$ cat config.mk
export PLATFORM = asap7
export DESIGN_NAME = lifo_stack_param
export DESIGN_NICKNAME = d
export VERILOG_FILES = /design/src/rtl/lifo_stack_pkg.sv /design/src/rtl/lifo_stack_mem.sv /design/src/rtl/lifo_stack_param.sv
export SDC_FILE = /design/constraint.sdc
export NUM_CORES = 1
export LEC_CHECK = 0
export BUFFER_PORTS_ARGS = -buffer_cell BUFx3_ASAP7_75t_R
export CAP_MARGIN = 20
export CORE_MARGIN = 0.75
export CORE_UTILIZATION = 46
export CORNER = BC
export CTS_CLUSTER_SIZE = 8
export DETAILED_ROUTE_END_ITERATION = 6
export HOLD_SLACK_MARGIN = 2.0
export PLACE_DENSITY = 0.73
export SKIP_LAST_GASP = 1
export SYNTH_ARGS = -nofsm -noshare
export SYNTH_HDL_FRONTEND = slang
export SYNTH_SLANG_ARGS = --single-unit
$ cat constraint.sdc
# times in ps, capacitances in fF
create_clock -name clk -period 350 [get_ports clk]
set_input_delay 0 -clock clk [delete_from_list [all_inputs] [get_ports clk]]
set_output_delay 0 -clock clk [all_outputs]
set_load 0.5 [all_outputs]
$ cat src/rtl/lifo_stack_pkg.sv
// Shared types and sizing helpers for the parametrised LIFO stack.
package lifo_stack_pkg;

  typedef enum logic [1:0] {
    OP_NONE    = 2'd0,
    OP_PUSH    = 2'd1,
    OP_POP     = 2'd2,
    OP_REPLACE = 2'd3
  } op_e;

  // Occupancy needs to represent 0..depth inclusive.
  function automatic int cnt_w(input int depth);
    return $clog2(depth + 1);
  endfunction

  function automatic int addr_w(input int depth);
    return (depth > 1) ? $clog2(depth) : 1;
  endfunction

endpackage

$ cat src/rtl/lifo_stack_mem.sv
// Stack storage: one synchronous write port, two asynchronous read ports.
module lifo_stack_mem #(
  parameter int DATA_W = 8,
  parameter int DEPTH  = 16,
  parameter int AW     = 4
) (
  input  logic              clk,
  input  logic              we_i,
  input  logic [AW-1:0]     waddr_i,
  input  logic [DATA_W-1:0] wdata_i,
  input  logic [AW-1:0]     top_addr_i,
  output logic [DATA_W-1:0] top_data_o,
  input  logic [AW-1:0]     pop_addr_i,
  output logic [DATA_W-1:0] pop_data_o
);

  logic [DATA_W-1:0] mem_q [DEPTH];

  always_ff @(posedge clk) begin
    if (we_i) begin
      mem_q[waddr_i] <= wdata_i;
    end
  end

  assign top_data_o = mem_q[top_addr_i];
  assign pop_data_o = mem_q[pop_addr_i];

endmodule

$ cat src/rtl/lifo_stack_param.sv
// Parametrised LIFO stack with registered pop path, top peek, replace-top,
// occupancy/almost-full flags and sticky overflow/underflow errors.
module lifo_stack_param
  import lifo_stack_pkg::*;
#(
  parameter int  DATA_W    = 8,
  parameter int  DEPTH     = 16,
  parameter int  AF_THRESH = DEPTH - 2,
  localparam int CNT_W     = cnt_w(DEPTH)
) (
  input  logic              clk,
  input  logic              rst,
  input  logic              push_i,
  input  logic [DATA_W-1:0] push_data_i,
  input  logic              pop_i,
  input  logic              flush_i,
  input  logic              clr_err_i,
  output logic [DATA_W-1:0] pop_data_o,
  output logic              pop_valid_o,
  output logic [DATA_W-1:0] top_data_o,
  output logic [CNT_W-1:0]  count_o,
  output logic              empty_o,
  output logic              full_o,
  output logic              almost_full_o,
  output logic              overflow_o,
  output logic              underflow_o
);

  localparam int AW = addr_w(DEPTH);

  logic [CNT_W-1:0]  count_q, count_d;
  logic [DATA_W-1:0] pop_data_q, pop_data_d;
  logic              pop_valid_q, pop_valid_d;
  logic              ovf_q, ovf_d;
  logic              unf_q, unf_d;

  op_e               op;
  logic              empty, full;
  logic [CNT_W:0]    cnt_ext, top_ext;
  logic [AW-1:0]     top_addr, cnt_addr, waddr;
  logic              we;
  logic [DATA_W-1:0] rd_top, rd_pop;
  logic              unused_hi;

  assign empty = (count_q == '0);
  assign full  = (count_q == CNT_W'(DEPTH));

  always_comb begin
    case ({push_i, pop_i})
      2'b10:   op = OP_PUSH;
      2'b01:   op = OP_POP;
      2'b11:   op = OP_REPLACE;
      default: op = OP_NONE;
    endcase
  end

  // Extended by one bit so count-1 at empty stays well defined; only low bits address storage.
  assign cnt_ext   = {1'b0, count_q};
  assign top_ext   = cnt_ext - 1'b1;
  assign top_addr  = top_ext[AW-1:0];
  assign cnt_addr  = cnt_ext[AW-1:0];
  assign unused_hi = ^{top_ext[CNT_W:AW], cnt_ext[CNT_W:AW]};

  // Replace overwrites the top; push (including push+pop on empty) writes at count.
  assign waddr = (op == OP_REPLACE && !empty) ? top_addr : cnt_addr;
  assign we    = !rst && !flush_i &&
                 ((op == OP_PUSH && !full) || op == OP_REPLACE);

  lifo_stack_mem #(
    .DATA_W (DATA_W),
    .DEPTH  (DEPTH),
    .AW     (AW)
  ) u_mem (
    .clk        (clk),
    .we_i       (we),
    .waddr_i    (waddr),
    .wdata_i    (push_data_i),
    .top_addr_i (top_addr),
    .top_data_o (rd_top),
    .pop_addr_i (top_addr),
    .pop_data_o (rd_pop)
  );

  always_comb begin
    count_d     = count_q;
    pop_data_d  = pop_data_q;
    pop_valid_d = 1'b0;
    ovf_d       = clr_err_i ? 1'b0 : ovf_q;
    unf_d       = clr_err_i ? 1'b0 : unf_q;
    if (flush_i) begin
      count_d = '0;
      ovf_d   = ovf_q;
      unf_d   = unf_q;
    end else begin
      case (op)
        OP_PUSH: begin
          if (full) ovf_d = 1'b1;
          else      count_d = count_q + 1'b1;
        end
        OP_POP: begin
          if (empty) begin
            unf_d = 1'b1;
          end else begin
            pop_data_d  = rd_pop;
            pop_valid_d = 1'b1;
            count_d     = count_q - 1'b1;
          end
        end
        OP_REPLACE: begin
          if (empty) begin
            count_d = CNT_W'(1);
            unf_d   = 1'b1;
          end else begin
            pop_data_d  = rd_pop;
            pop_valid_d = 1'b1;
          end
        end
        default: ;
      endcase
    end
  end

  always_ff @(posedge clk) begin
    if (rst) begin
      count_q     <= '0;
      pop_data_q  <= '0;
      pop_valid_q <= 1'b0;
      ovf_q       <= 1'b0;
      unf_q       <= 1'b0;
    end else begin
      count_q     <= count_d;
      pop_data_q  <= pop_data_d;
      pop_valid_q <= pop_valid_d;
      ovf_q       <= ovf_d;
      unf_q       <= unf_d;
    end
  end

  assign pop_data_o    = pop_data_q;
  assign pop_valid_o   = pop_valid_q;
  assign top_data_o    = empty ? '0 : rd_top;
  assign count_o       = count_q;
  assign empty_o       = empty;
  assign full_o        = full;
  assign almost_full_o = (count_q >= CNT_W'(AF_THRESH));
  assign overflow_o    = ovf_q;
  assign underflow_o   = unf_q;

endmodule

; ---- Word-level counts from Yosys, hierarchy flattened
; Memories as Yosys holds them, arrays and structs flattened.
; Cells that the tools add are included.
[classes]
n_addsub = 3
n_reduce_logical = 16
muxes = 16
n_eq_ne = 10
bitwise_logic = 3
magnitude_cmp = 1
[ops]
columns = operator, n
row1 = 2-to-1 mux 5 bit, 3
row2 = case mux 5 bit (3 select lines), 1
row3 = 2-to-1 mux 1 bit, 9
row4 = "equality test 2 bit, second input constant", 4
row5 = 2-to-1 mux 8 bit, 1
row6 = "!= test 2 bit, second input constant", 3
row7 = case mux 2 bit (3 select lines), 1
row8 = "adder 5 x 1 -> 5 bit, second input constant", 1
row9 = "equality test 5 bit, second input constant", 1
row10 = ">= comparator 5 x 4 -> 1 bit, second input constant", 1
row11 = logical NOT 5 bit, 1
row12 = "subtractor 5 x 1 -> 5 bit, second input constant", 1
row13 = "equality test 2 x 1 -> 1 bit, second input constant", 2
row14 = logical AND 1 bit, 4
row15 = logical NOT 1 bit, 4
row16 = 2-to-1 mux 4 bit, 1
row17 = AND reduction 4 bit, 1
row18 = OR reduction 2 bit, 2
row19 = "subtractor 4 x 1 -> 4 bit, second input constant", 1
row20 = NOT 1 bit, 3
row21 = AND reduction 3 bit, 1
row22 = nonzero test 3 bit, 1
row23 = OR reduction 3 bit, 1
row24 = logical OR 1 bit, 1
[totals]
mem_bits_rw = 128
register_bits = 16
mem_count = 1
out_inout_bits = 27
in_bits = 14
[memory_table]
columns = name, depth, word_bits, rd, rd_clocked_by_memory_dff, wr, line
row1 = u_mem.mem_q, 16, 8, 1, 0, 1, lifo_stack_mem.sv:17  ; logic [DATA_W-1:0] mem_q [DEPTH];

; ---- Logic depth before layout (Yosys ltp)
; Gate-level depths: netlist of the first run.
[depth]
word_depth = 8
depth_mapped = 11

; ---- Modules after synthesis
; Synthesis of the first run repeated with hierarchy kept, for this count alone.
[hier_totals]
hier_cells = 1012
area_unflattened_um2 = 125.053
[by_module_without_submodules]
columns = mod, instances, seq_area_each_um2, cells_each, area_each_um2
row1 = lifo_stack_mem, 1, 37.325, 873, 108.606
row2 = lifo_stack_param, 1, 4.666, 139, 16.446

; ---- Worst setup path after synthesis of the first run
; OpenSTA, ideal clock, no wires.
[synth_path]
kind = register -> register
start = register count_q[0] (netlist: count_o[0])
end = register pop_data_q[3] (netlist: pop_data_o[3])
required_ps = 334.8
arrival_ps = 233.6
path_slack_ps = 101.3
n_path_buf = 3
path_stages_with_launch = 9
synth_period_minus_slack_ps = 248.7
setup_ps = 15.2
cell_sequence = DFFHQNx1 -> BUFx2 -> AND3x1 -> BUFx2 -> XNOR2x2 -> BUFx2 -> AO21x1 -> AOI211x1 -> OA31x2
[synth_between]
elab_chain_cells = 3
[synth_rtl]
columns = element, line
row1 = start: declaration, lifo_stack_param.sv:31  ; logic [CNT_W-1:0] count_q, count_d;
row2 = start signal: assignment, lifo_stack_param.sv:131  ; count_q <= count_d;
row3 = branches (longest 3 deep; another with memory (16 x 8 bit)), -
row4 = end signal: assignment, lifo_stack_param.sv:132  ; pop_data_q <= pop_data_d;
row5 = end: declaration, lifo_stack_param.sv:32  ; logic [DATA_W-1:0] pop_data_q, pop_data_d;
; Parallel ways; which one is timed is not known.
; A chain may end at the register's enable or synchronous reset.

; ---- Final worst setup path of the first run
[layout_path]
start = register count_q[1] (netlist: count_o[1])
end = output port top_data_o[0]
[layout_between]
elab_chain_cells = 3
[layout_rtl]
columns = element, line
row1 = subtractor 4 x 1 -> 4 bit, lifo_stack_param.sv:59  ; assign top_ext = cnt_ext - 1'b1;
row2 = memory (16 x 8 bit), -
row3 = 2-to-1 mux 8 bit (*), lifo_stack_param.sv:141  ; assign top_data_o = empty ? '0 : rd_top;
row4 = end: declaration, lifo_stack_param.sv:20  ; output logic [DATA_W-1:0] top_data_o,
; Mark *: on every way between the ends. The rest lies on a longest branch, timed or not.

==> flow_metrics.py, run 1 <==
metrics = {
    "run_status": {
        "outcome": "finished, final reports clean",
    },
    "die": {
        "dieArea_um2": 281,
        "num_rows": 56,
        "start_util_pct": 46.5,
        "core_area_um2": 230,
        "ios": 41,
        "die_h_um": 16.8,
        "die_width_um": 16.8,
    },
    "sta": {
        "fin_crit_sh_pct": 96.8,
        "slew_violations": 0,
        "clock_skew_ps": 4.91,
        "final-setup-viol-count": 0,
        "setup_tns_ps": 0,
        "worst_pin_slew_ps": 114,
        "fin_crit_ps": 339,
        "slew-limit-headroom_pct": 64.5,
        "hold_violations": 0,
        "timing.hold.ws_ps": 5.31,
        "rsz0062_at_grt": "no",
        "fin_ws_ps": 11.0,
        "clock.fmax_ghz": 2.95,
    },
    "yosys": {
        "synth_top_area_share_pct": 39.2,
        "syn_area_per_cell_um2": 0.124,
        "synthesis.area_um2": 107,
        "synth_area_leaders": "DFFHQNx1 39%, OA21x2 7.9%, OR3x1 7.4%, INVx1 5.5%, AND3x1 5.2%",
        "ys_seq_area_share_pct": 39.2,
        "ys_seq_elements": 144,
        "synth_flop_cell": "DFFHQNx1",
        "synth_most_common_cell": "DFFHQNx1",
        "postSynthCellCount": 865,
        "yosysTopAreaCell": "DFFHQNx1",
        "synth_nets": 881,
        "yosys_warnings": 1,
        "synthTopCellsByCount": "144 x DFFHQNx1, 134 x INVx1, 90 x OR3x1, 83 x OA21x2, 64 x AND3x1",
        "ys_types": 45,
        "async_flop_share_pct": 0,
    },
    "setup_path": {
        "cp.arrival_ps": 339,
        "required_ps": 350,
        "start_kind": "flip-flop",
        "crit_fanout": 46,
        "end_kind": "primary output",
        "critical_path_class": "reg -> out",
    },
    "global_route": {
        "grt_pass1_vias": 7155,
        "grt_max_degree": 47,
        "grt-ovfl-total": 0,
        "grt_usage_pct": 11.1,
        "grt_pass1_wl_um": 3920,
    },
    "pwr": {
        "powerDensity_nw_per_um2": 14300,
        "ir_drop_uv": 5700,
        "p_leak_nw": 82.4,
    },
    "placement": {
        "dp_slack_ps": 53.1,
        "port_buffers": 40,
        "place_congestion": 0.615,
        "dpl.hpwl_um": 1690,
    },
    "drt": {
        "drtIter0Drc": 280,
        "drcViolationCount": 0,
        "num_vias": 8210,
        "totalWireLength_um": 2550,
        "via_per_inst": 7.75,
        "drt-pass1-iter-count": 4,
        "drtAntennaViolNets": 0,
        "wire_per_inst_um": 2.41,
    },
    "job": {
        "cap_violations": 0,
    },
    "clock_tree": {
        "clk_latency_ps": 64,
        "htreeDepth": 4,
        "cts_setup_buffers": 0,
        "cts.sinks": 144,
        "tritoncts": "done",
        "cts-root-buf": "BUFx4",
        "cts-buffers-inserted": 17,
        "path_clk_slew_ps": 13,
        "clockBufferDepth": 2,
    },
    "min_path": {
        "hold_class": "in -> reg",
    },
    "final_layout": {
        "fin_nets": 951,
        "antennaDiodeCount": 0,
        "nFillCells": 1111,
        "areaGrowthSynthToFinish_pct": 12.6,
        "drive_gt1_share_pct": 35.4,
        "regArea_um2": 42.0,
        "multi_input_area_um2": 53.7,
    },
}
==> sequential cells by signal, indices dropped and copies added (netlist names) <==
signal,count
count_o,5
overflow_o,1
pop_data_o,8
pop_valid_o,1
u_mem.mem_q,128
underflow_o,1
==> metal layers <==
layer  routed length (µm)  share of wire, %  vias to the layer above  track usage [%]
M3                   1220                48                      639             21.8
M7                      0                 0                        -                0
M2                    967                38                     4400             27.4
M4                    301                12                       69             2.55
M1                      -                 -                     3102                -
M6                      0                 0                        0                0
M5                     60               2.4                        0             2.40
==> logic make-up after synthesis <==
kind of cell	share of synthesized area (%)
adders and majority gates	0.381
AOI/OAI and AO/OA	26.4
buffers and inverters	10.7
DFF	39.2
and+or+nand+nor	22.6
xor gates and xnor gates	0.749
==> cells in the final DEF (no fill, tap or decap), types with 4 or more instances in the layout <==
master and instances:
AOI211x1 9, NAND2x1 39, DFFHQNx1 144, AO21x1 63, AO222x2 4, OA211x2 4
AO21x2 30, AOI22x1 5, AND2x2 29, OA21x2 83, BUFx24 4, BUFx2 58
AO22x1 6, NOR2x1 11, AOI21x1 5, BUFx10 16, INVx1 133, XNOR2x2 5
AND3x1 64, OR3x1 90, OA31x2 8, OA22x2 11, AO33x2 5, AND4x1 17
AO32x1 8, OR4x1 4, BUFx3 55
==> worst max-delay path: stages, from the launching register on <==
cell and delay [ps]:
DFFHQNx1 45, BUFx3 48, AND3x1 46, XNOR2x2 45, AO21x1 22, OA33x2 30
NOR2x1 9, BUFx3 13
==> report_power, final <==
part	switching [mW]	internal, mW	total (mW)	leakage (nW)
Combinational	0.128	0.128	0.257	53.7
Clock	0.287	0.452	0.740	5.91
Sequential	0.0265	0.706	0.733	22.8
Total	0.442	1.29	1.73	82.4
==> metrics by stage <==
step	power [mW]	utilization (%)	area, µm²	instances
floorplan	0.957	-	107	865
global placement	0.993	47.7	110	971
detailed placement	0.994	47.7	110	971
CTS	1.73	52.4	121	1060
global route	1.76	52.4	121	1060
finish	1.73	52.4	121	1060
==> repair_timing <==
action / CTS / global route
hold buffers: 57 / 0
endpoints found under the hold margin: 144 / 0
resized for setup: 0 / 1
endpoints found under the setup margin: 0 / 8
==> worst paths after layout <==
check,from,to,slack [ps],cells past startpoint
max reg2reg,count_o[1],u_mem.mem_q[10][7],41,7
max,count_o[1],top_data_o[0],11,7
min reg2reg,u_mem.mem_q[5][4],u_mem.mem_q[5][4],45,2
min,clr_err_i,overflow_o,5,7
==> cell type report <==
| class | count | area share (%) |
|---|---|---|
| clock buffers | 23 | 4.40 |
| flip-flops and latches | 144 | 34.8 |
| multi-input cells | 523 | 44.5 |
| clock inverters | 9 | 1.12 |
| inverters | 137 | 5.03 |
| repair buffers | 112 | 7.43 |
| well taps | 112 | 2.71 |
(Power assumes the default switching activity.)
==> run 2: changes to the inputs <==
--- a/config.mk
+++ b/config.mk
@@ -7,13 +7,15 @@
 export LEC_CHECK = 0
 export BUFFER_PORTS_ARGS = -buffer_cell BUFx3_ASAP7_75t_R
 export CAP_MARGIN = 20
+export CELL_PAD_IN_SITES_DETAIL_PLACEMENT = 2
+export CELL_PAD_IN_SITES_GLOBAL_PLACEMENT = 2
 export CORE_MARGIN = 0.75
-export CORE_UTILIZATION = 46
+export CORE_UTILIZATION = 41
 export CORNER = BC
 export CTS_CLUSTER_SIZE = 8
 export DETAILED_ROUTE_END_ITERATION = 6
 export HOLD_SLACK_MARGIN = 2.0
-export PLACE_DENSITY = 0.73
+export PLACE_DENSITY = 0.9
 export SKIP_LAST_GASP = 1
 export SYNTH_ARGS = -nofsm -noshare
 export SYNTH_HDL_FRONTEND = slang
==> run 2 against run 1 <==
Net effect: combinational power increased by 3%; worst setup slack improved by 0.29 ps; core utilization decreased by 5.2 points; clock-buffer cell count decreased by 2; sequential power about the same; first-iteration DRC count decreased by 26%; sequential share of layout area decreased by 0.25 points; power decreased by 1.6%; largest cell class unchanged; largest power group is now sequential cells; highest routed layer unchanged.
==> flow_metrics.py, run 2 (synthesized netlist as in run 1, its figures left out) <==
metrics = {
    "job": {
        "cap_violations": 0,
    },
    "final_layout": {
        "fin_nets": 950,
        "drive_gt1_share_pct": 35.3,
        "final_cell_mix": "144 x DFFHQNx1, 134 x INVx1, 90 x OR3x1",
        "final_util_pct": 47.2,
        "largest_reg_flops": 128,
        "top_register": "u_mem.mem_q",
        "antennaDiodeCount": 0,
        "final_common_cell": "DFFHQNx1",
        "areaGrowthSynthToFinish_pct": 13.5,
    },
    "run_status": {
        "outcome": "finished, final reports clean",
    },
    "placement": {
        "dpl.hpwl_um": 1900,
        "port_buffers": 40,
        "place_congestion": 0.569,
        "dp_slack_ps": 65.0,
    },
    "setup_path": {
        "required_ps": 350,
        "crit_path_start": "count_o[0]",
        "critical_path_class": "reg -> out",
        "end_kind": "primary output",
        "critical_path_depth": 7,
        "cp.arrival_ps": 339,
        "critPathCapture": "top_data_o[0]",
        "r2r_start": "count_o[0]",
        "r2r_setup_slack_ps": 47,
        "r2r_cells": 7,
        "crit_fanout": 32,
        "cp_slowest_cell": "AO222x2",
        "max_stage_delay_ps": 45,
        "critical_path_buf_inv_count": 2,
        "start_kind": "flip-flop",
        "timing.rr.end": "u_mem.mem_q[11][2]",
        "critical_path.top_delay_family": "simple AND/OR/NAND/NOR gates",
        "path_cells": "BUFx3, NAND2x1, NOR2x1, AO222x2, OA33x2, NOR2x1, BUFx3",
    },
    "die": {
        "num_rows": 59,
        "dieArea_um2": 312,
        "die_width_um": 17.7,
        "ios": 41,
        "core_area_um2": 257,
        "start_util_pct": 41.6,
        "die_h_um": 17.7,
    },
    "sta": {
        "setup_tns_ps": 0,
        "final-setup-viol-count": 0,
        "fin_crit_sh_pct": 96.8,
        "slew-limit-headroom_pct": 60.4,
        "worst_pin_slew_ps": 127,
        "clock_skew_ps": 4.84,
        "hold_violations": 0,
        "clock.fmax_ghz": 2.95,
        "fin_ws_ps": 11.3,
        "rsz0062_at_grt": "no",
        "fin_crit_ps": 339,
        "slew_violations": 0,
    },
    "drt": {
        "drcViolationCount": 0,
        "drtAntennaViolNets": 0,
        "num_vias": 8460,
        "totalWireLength_um": 3130,
        "wire_per_inst_um": 2.94,
        "drtIter0Drc": 206,
        "drt-pass1-iter-count": 4,
        "via_per_inst": 7.94,
    },
    "clock_tree": {
        "htreeDepth": 4,
        "postCtsResizedCells": 0,
        "cts-root-buf": "BUFx4",
        "clk_latency_ps": 66,
        "cts-buffers-inserted": 17,
        "cts_setup_buffers": 0,
        "tritoncts": "done",
        "clockBufferDepth": 2,
        "cts.sinks": 144,
        "postCtsHoldBufs": 53,
        "path_clk_slew_ps": 13,
    },
    "pwr": {
        "powerDensity_nw_per_um2": 14000,
        "ir_drop_uv": 4390,
        "power_mw": 1.70,
        "p_leak_nw": 82.2,
    },
    "global_route": {
        "grt-ovfl-total": 0,
        "grt_pass1_wl_um": 4630,
        "grt_pass1_vias": 8093,
        "grt_usage_pct": 12.2,
        "grt_max_degree": 47,
    },
    "min_path": {
        "hold_class": "in -> reg",
        "min_from": "pop_i",
    },
}
[run 2: cell types whose count changed in the layout (fill, tap and decap cells not counted), sizes merged]
cell | previous run | this run
INV | 144 | 141
BUF | 135 | 132
CKINVDC | 2 | 7
[run 2: routing by layer]
layer / track usage, % / vias up / wire length [µm]
M1: - / 3100 / -
M2: 27.5 / 4863 / 1190
M3: 26.3 / 449 / 1620
M4: 2.71 / 48 / 268
M5: 2.73 / 0 / 52
M6: 0 / 0 / 0
M7: 0 / - / 0
[run 2: worst min-delay path by stage]
stage	slack [ps]	cells past startpoint	end
after floorplan	-5	1	overflow_o
after detailed placement	13	2	overflow_o
after global routing	4	6	overflow_o
after CTS	2	4	u_mem.mem_q[11][3]
after global placement	11	2	overflow_o
final	5	5	count_o[3]
[run 2: power by group]
part           total [mW]  leakage (nW)  internal (mW)  switching [mW]
combinational       0.264          54.0          0.129           0.135
clock               0.704          5.45          0.400           0.303
sequential          0.735          22.8          0.706          0.0288
total                1.70          82.2           1.23           0.467
[run 2: stage by stage]
stage               cells  cell area (µm²)  hold WS (ps)
finish               1065              122          4.75
global route         1065              122          3.92
CTS                  1064              121          2.01
detailed placement    979              110          12.6
global placement      979              110          11.2
floorplan             865              107         -5.27
[run 2: worst reg2reg max path, stage by stage, from the launching register on]
cell,delay [ps]
DFFHQNx1,46
BUFx3,40
AND4x1,47
XNOR2x2,31
OR5x1,75
NAND2x1,24
OA21x2,19
BUFx2,14
[run 2: cell type report]
| class | count | area, µm² |
|---|---|---|
| fillers | 1634 | 136 |
| clock inverters | 11 | 2.71 |
| flip-flops and latches | 144 | 42.0 |
| inverters | 137 | 6.05 |
| repair buffers | 111 | 9.04 |
| clock buffers | 21 | 4.59 |
| well taps | 118 | 3.44 |
| multi-input cells | 523 | 53.7 |
==> run 3: changes to the inputs <==
--- a/config.mk
+++ b/config.mk
@@ -9,7 +9,7 @@
 export CAP_MARGIN = 20
 export CELL_PAD_IN_SITES_DETAIL_PLACEMENT = 2
 export CELL_PAD_IN_SITES_GLOBAL_PLACEMENT = 2
-export CORE_MARGIN = 0.75
+export CORE_MARGIN = 1.2
 export CORE_UTILIZATION = 41
 export CORNER = BC
 export CTS_CLUSTER_SIZE = 8
==> run 3 against run 2 <==
Net effect: clock-buffer cell count rose by 1; largest power group unchanged; largest cell class unchanged; clock power fell by 1%; via count fell by 0.52%; global-route usage fell by 1.0 points; critical path depth rose by 1; sequential power barely moved; power fell by 0.45%; clock skew fell by 0.75 ps; worst setup slack improved by 1.7 ps; non-clock buffer count fell by 6; fmax rose by 0.50%.
==> flow_metrics.py, run 3 (synthesized netlist as in run 1, its figures left out) <==
metrics = {
    "run_status": {
        "outcome": "finished, final reports clean",
    },
    "setup_path": {
        "end_kind": "primary output",
        "max_stage_delay_ps": 46,
        "cp_slowest_cell": "DFFHQNx1",
        "r2r_setup_slack_ps": 45,
        "r2r_start": "count_o[1]",
        "cp.arrival_ps": 337,
        "required_ps": 350,
        "path_cells": "BUFx4f, INVx1, BUFx3, AO21x1, AO222x2, OA33x2, NOR2x1, BUFx3",
        "critical_path.top_delay_family": "buffers and inverters",
        "critical_path_depth": 8,
        "timing.rr.end": "u_mem.mem_q[11][7]",
        "crit_fanout": 46,
        "path_common_cell": "BUFx3",
        "start_kind": "flip-flop",
        "critical_path_class": "reg -> out",
        "r2r_cells": 7,
        "critical_path_buf_inv_count": 4,
    },
    "min_path": {
        "hold_path_depth": 4,
        "hold_class": "in -> reg",
        "min_to": "u_mem.mem_q[10][2]",
        "min_from": "push_data_i[2]",
    },
    "sta": {
        "clock_skew_ps": 4.09,
        "worst_pin_slew_ps": 120,
        "fin_crit_sh_pct": 96.3,
        "hold_violations": 0,
        "slew_violations": 0,
        "clock.fmax_ghz": 2.97,
        "timing.hold.ws_ps": 3.29,
        "setup_tns_ps": 0,
        "final-setup-viol-count": 0,
        "fin_crit_ps": 337,
        "slew-limit-headroom_pct": 62.6,
        "rsz0062_at_grt": "no",
    },
    "job": {
        "cap_violations": 0,
    },
    "drt": {
        "wire_per_inst_um": 3.04,
        "drtIter0Drc": 205,
        "wl_m3_um": 1630,
        "num_vias": 8416,
        "wl_m4_um": 304,
        "wl_m2_um": 1240,
        "totalWireLength_um": 3220,
        "drt-pass1-iter-count": 4,
        "drtAntennaViolNets": 0,
        "via_per_inst": 7.95,
        "drcViolationCount": 0,
    },
    "final_layout": {
        "nFillCells": 1632,
        "areaGrowthSynthToFinish_pct": 11.9,
        "top_register": "u_mem.mem_q",
        "final_common_cell": "DFFHQNx1",
        "final_cell_mix": "144 x DFFHQNx1, 134 x INVx1, 90 x OR3x1",
        "fin_nets": 944,
        "drive_gt1_share_pct": 34.9,
        "antennaDiodeCount": 0,
        "largest_reg_flops": 128,
    },
    "global_route": {
        "grt-ovfl-total": 0,
        "grt_usage_pct": 11.2,
        "grt_pass1_wl_um": 4800,
        "grt_max_degree": 47,
        "grt_pass1_vias": 7900,
    },
    "die": {
        "dieArea_um2": 345,
        "die_width_um": 18.6,
        "die_h_um": 18.6,
        "core_area_um2": 256,
        "num_rows": 59,
        "ios": 41,
        "start_util_pct": 41.8,
    },
    "clock_tree": {
        "cts_setup_buffers": 0,
        "cts-buffers-inserted": 17,
        "cts-root-buf": "BUFx4",
        "path_clk_slew_ps": 12,
        "clk_latency_ps": 63,
        "htreeDepth": 4,
        "tritoncts": "done",
        "cts.sinks": 144,
        "clockBufferDepth": 2,
    },
    "pwr": {
        "ir_drop_uv": 4900,
        "powerDensity_nw_per_um2": 14100,
        "p_leak_nw": 81.5,
    },
    "placement": {
        "port_buffers": 40,
        "place_congestion": 0.570,
        "dpl.hpwl_um": 1950,
    },
}
run 3: area by class of cell:
type	count	area, µm²	area share [%]
inverters	137	6.05	5.05
multi-input cells	523	53.7	44.8
clock buffers	22	4.71	3.93
repair buffers	105	8.50	7.09
well taps	118	3.44	2.87
flip-flops and latches	144	42.0	35.0
clock inverters	10	1.44	1.20
run 3: how the worst max path moves through the flow:
stage,from,end,slack (ps)
floorplan,count_o[0],pop_data_o[3],101
global placement,count_o[1],u_mem.mem_q[10][4],58
detailed placement,count_o[1],u_mem.mem_q[11][6],52
CTS,count_o[1],top_data_o[0],12
global route,count_o[1],top_data_o[0],3
finish,count_o[1],top_data_o[0],13
run 3: repair_timing:
action,in CTS,in global routing
hold buffers,53,0
endpoints found under the setup margin,0,3
endpoints found under the hold margin,144,0
gates resized for setup,0,2
run 3: report_power, final:
part	total (mW)	switching (mW)	leakage [nW]	internal, mW
logic	0.263	0.136	53.4	0.127
registers	0.736	0.0296	22.8	0.706
clock network	0.695	0.295	5.35	0.401
total	1.69	0.460	81.5	1.23
run 3: routing by layer:
layer / GRT usage, % / share of wire (%)
M6: 0 / 0
M3: 23.7 / 51
M7: 0 / 0
M4: 2.65 / 9.5
M2: 26.2 / 38
M5: 1.88 / 1.4
run 3: per-stage QoR:
stage | total power, mW | cell area (µm²) | std cells | worst slack (ps) | utilization, %
floorplan | 0.957 | 107 | 865 | 101 | -
global placement | 0.994 | 110 | 974 | 58.0 | 42.8
detailed placement | 0.998 | 110 | 974 | 51.9 | 42.8
CTS | 1.68 | 120 | 1059 | 11.6 | 46.7
global route | 1.73 | 120 | 1059 | 3.35 | 46.7
finish | 1.69 | 120 | 1059 | 13.0 | 46.7
run 3: worst register-to-register path, delay by kind of cell, from the launching register on:
family	cells	stage delay (ps)
AO/OA/AOI/OAI	1	18
XOR/XNOR	1	31
buffers and inverters	2	53
flip-flops	1	46
AND/OR/NAND/NOR	3	148
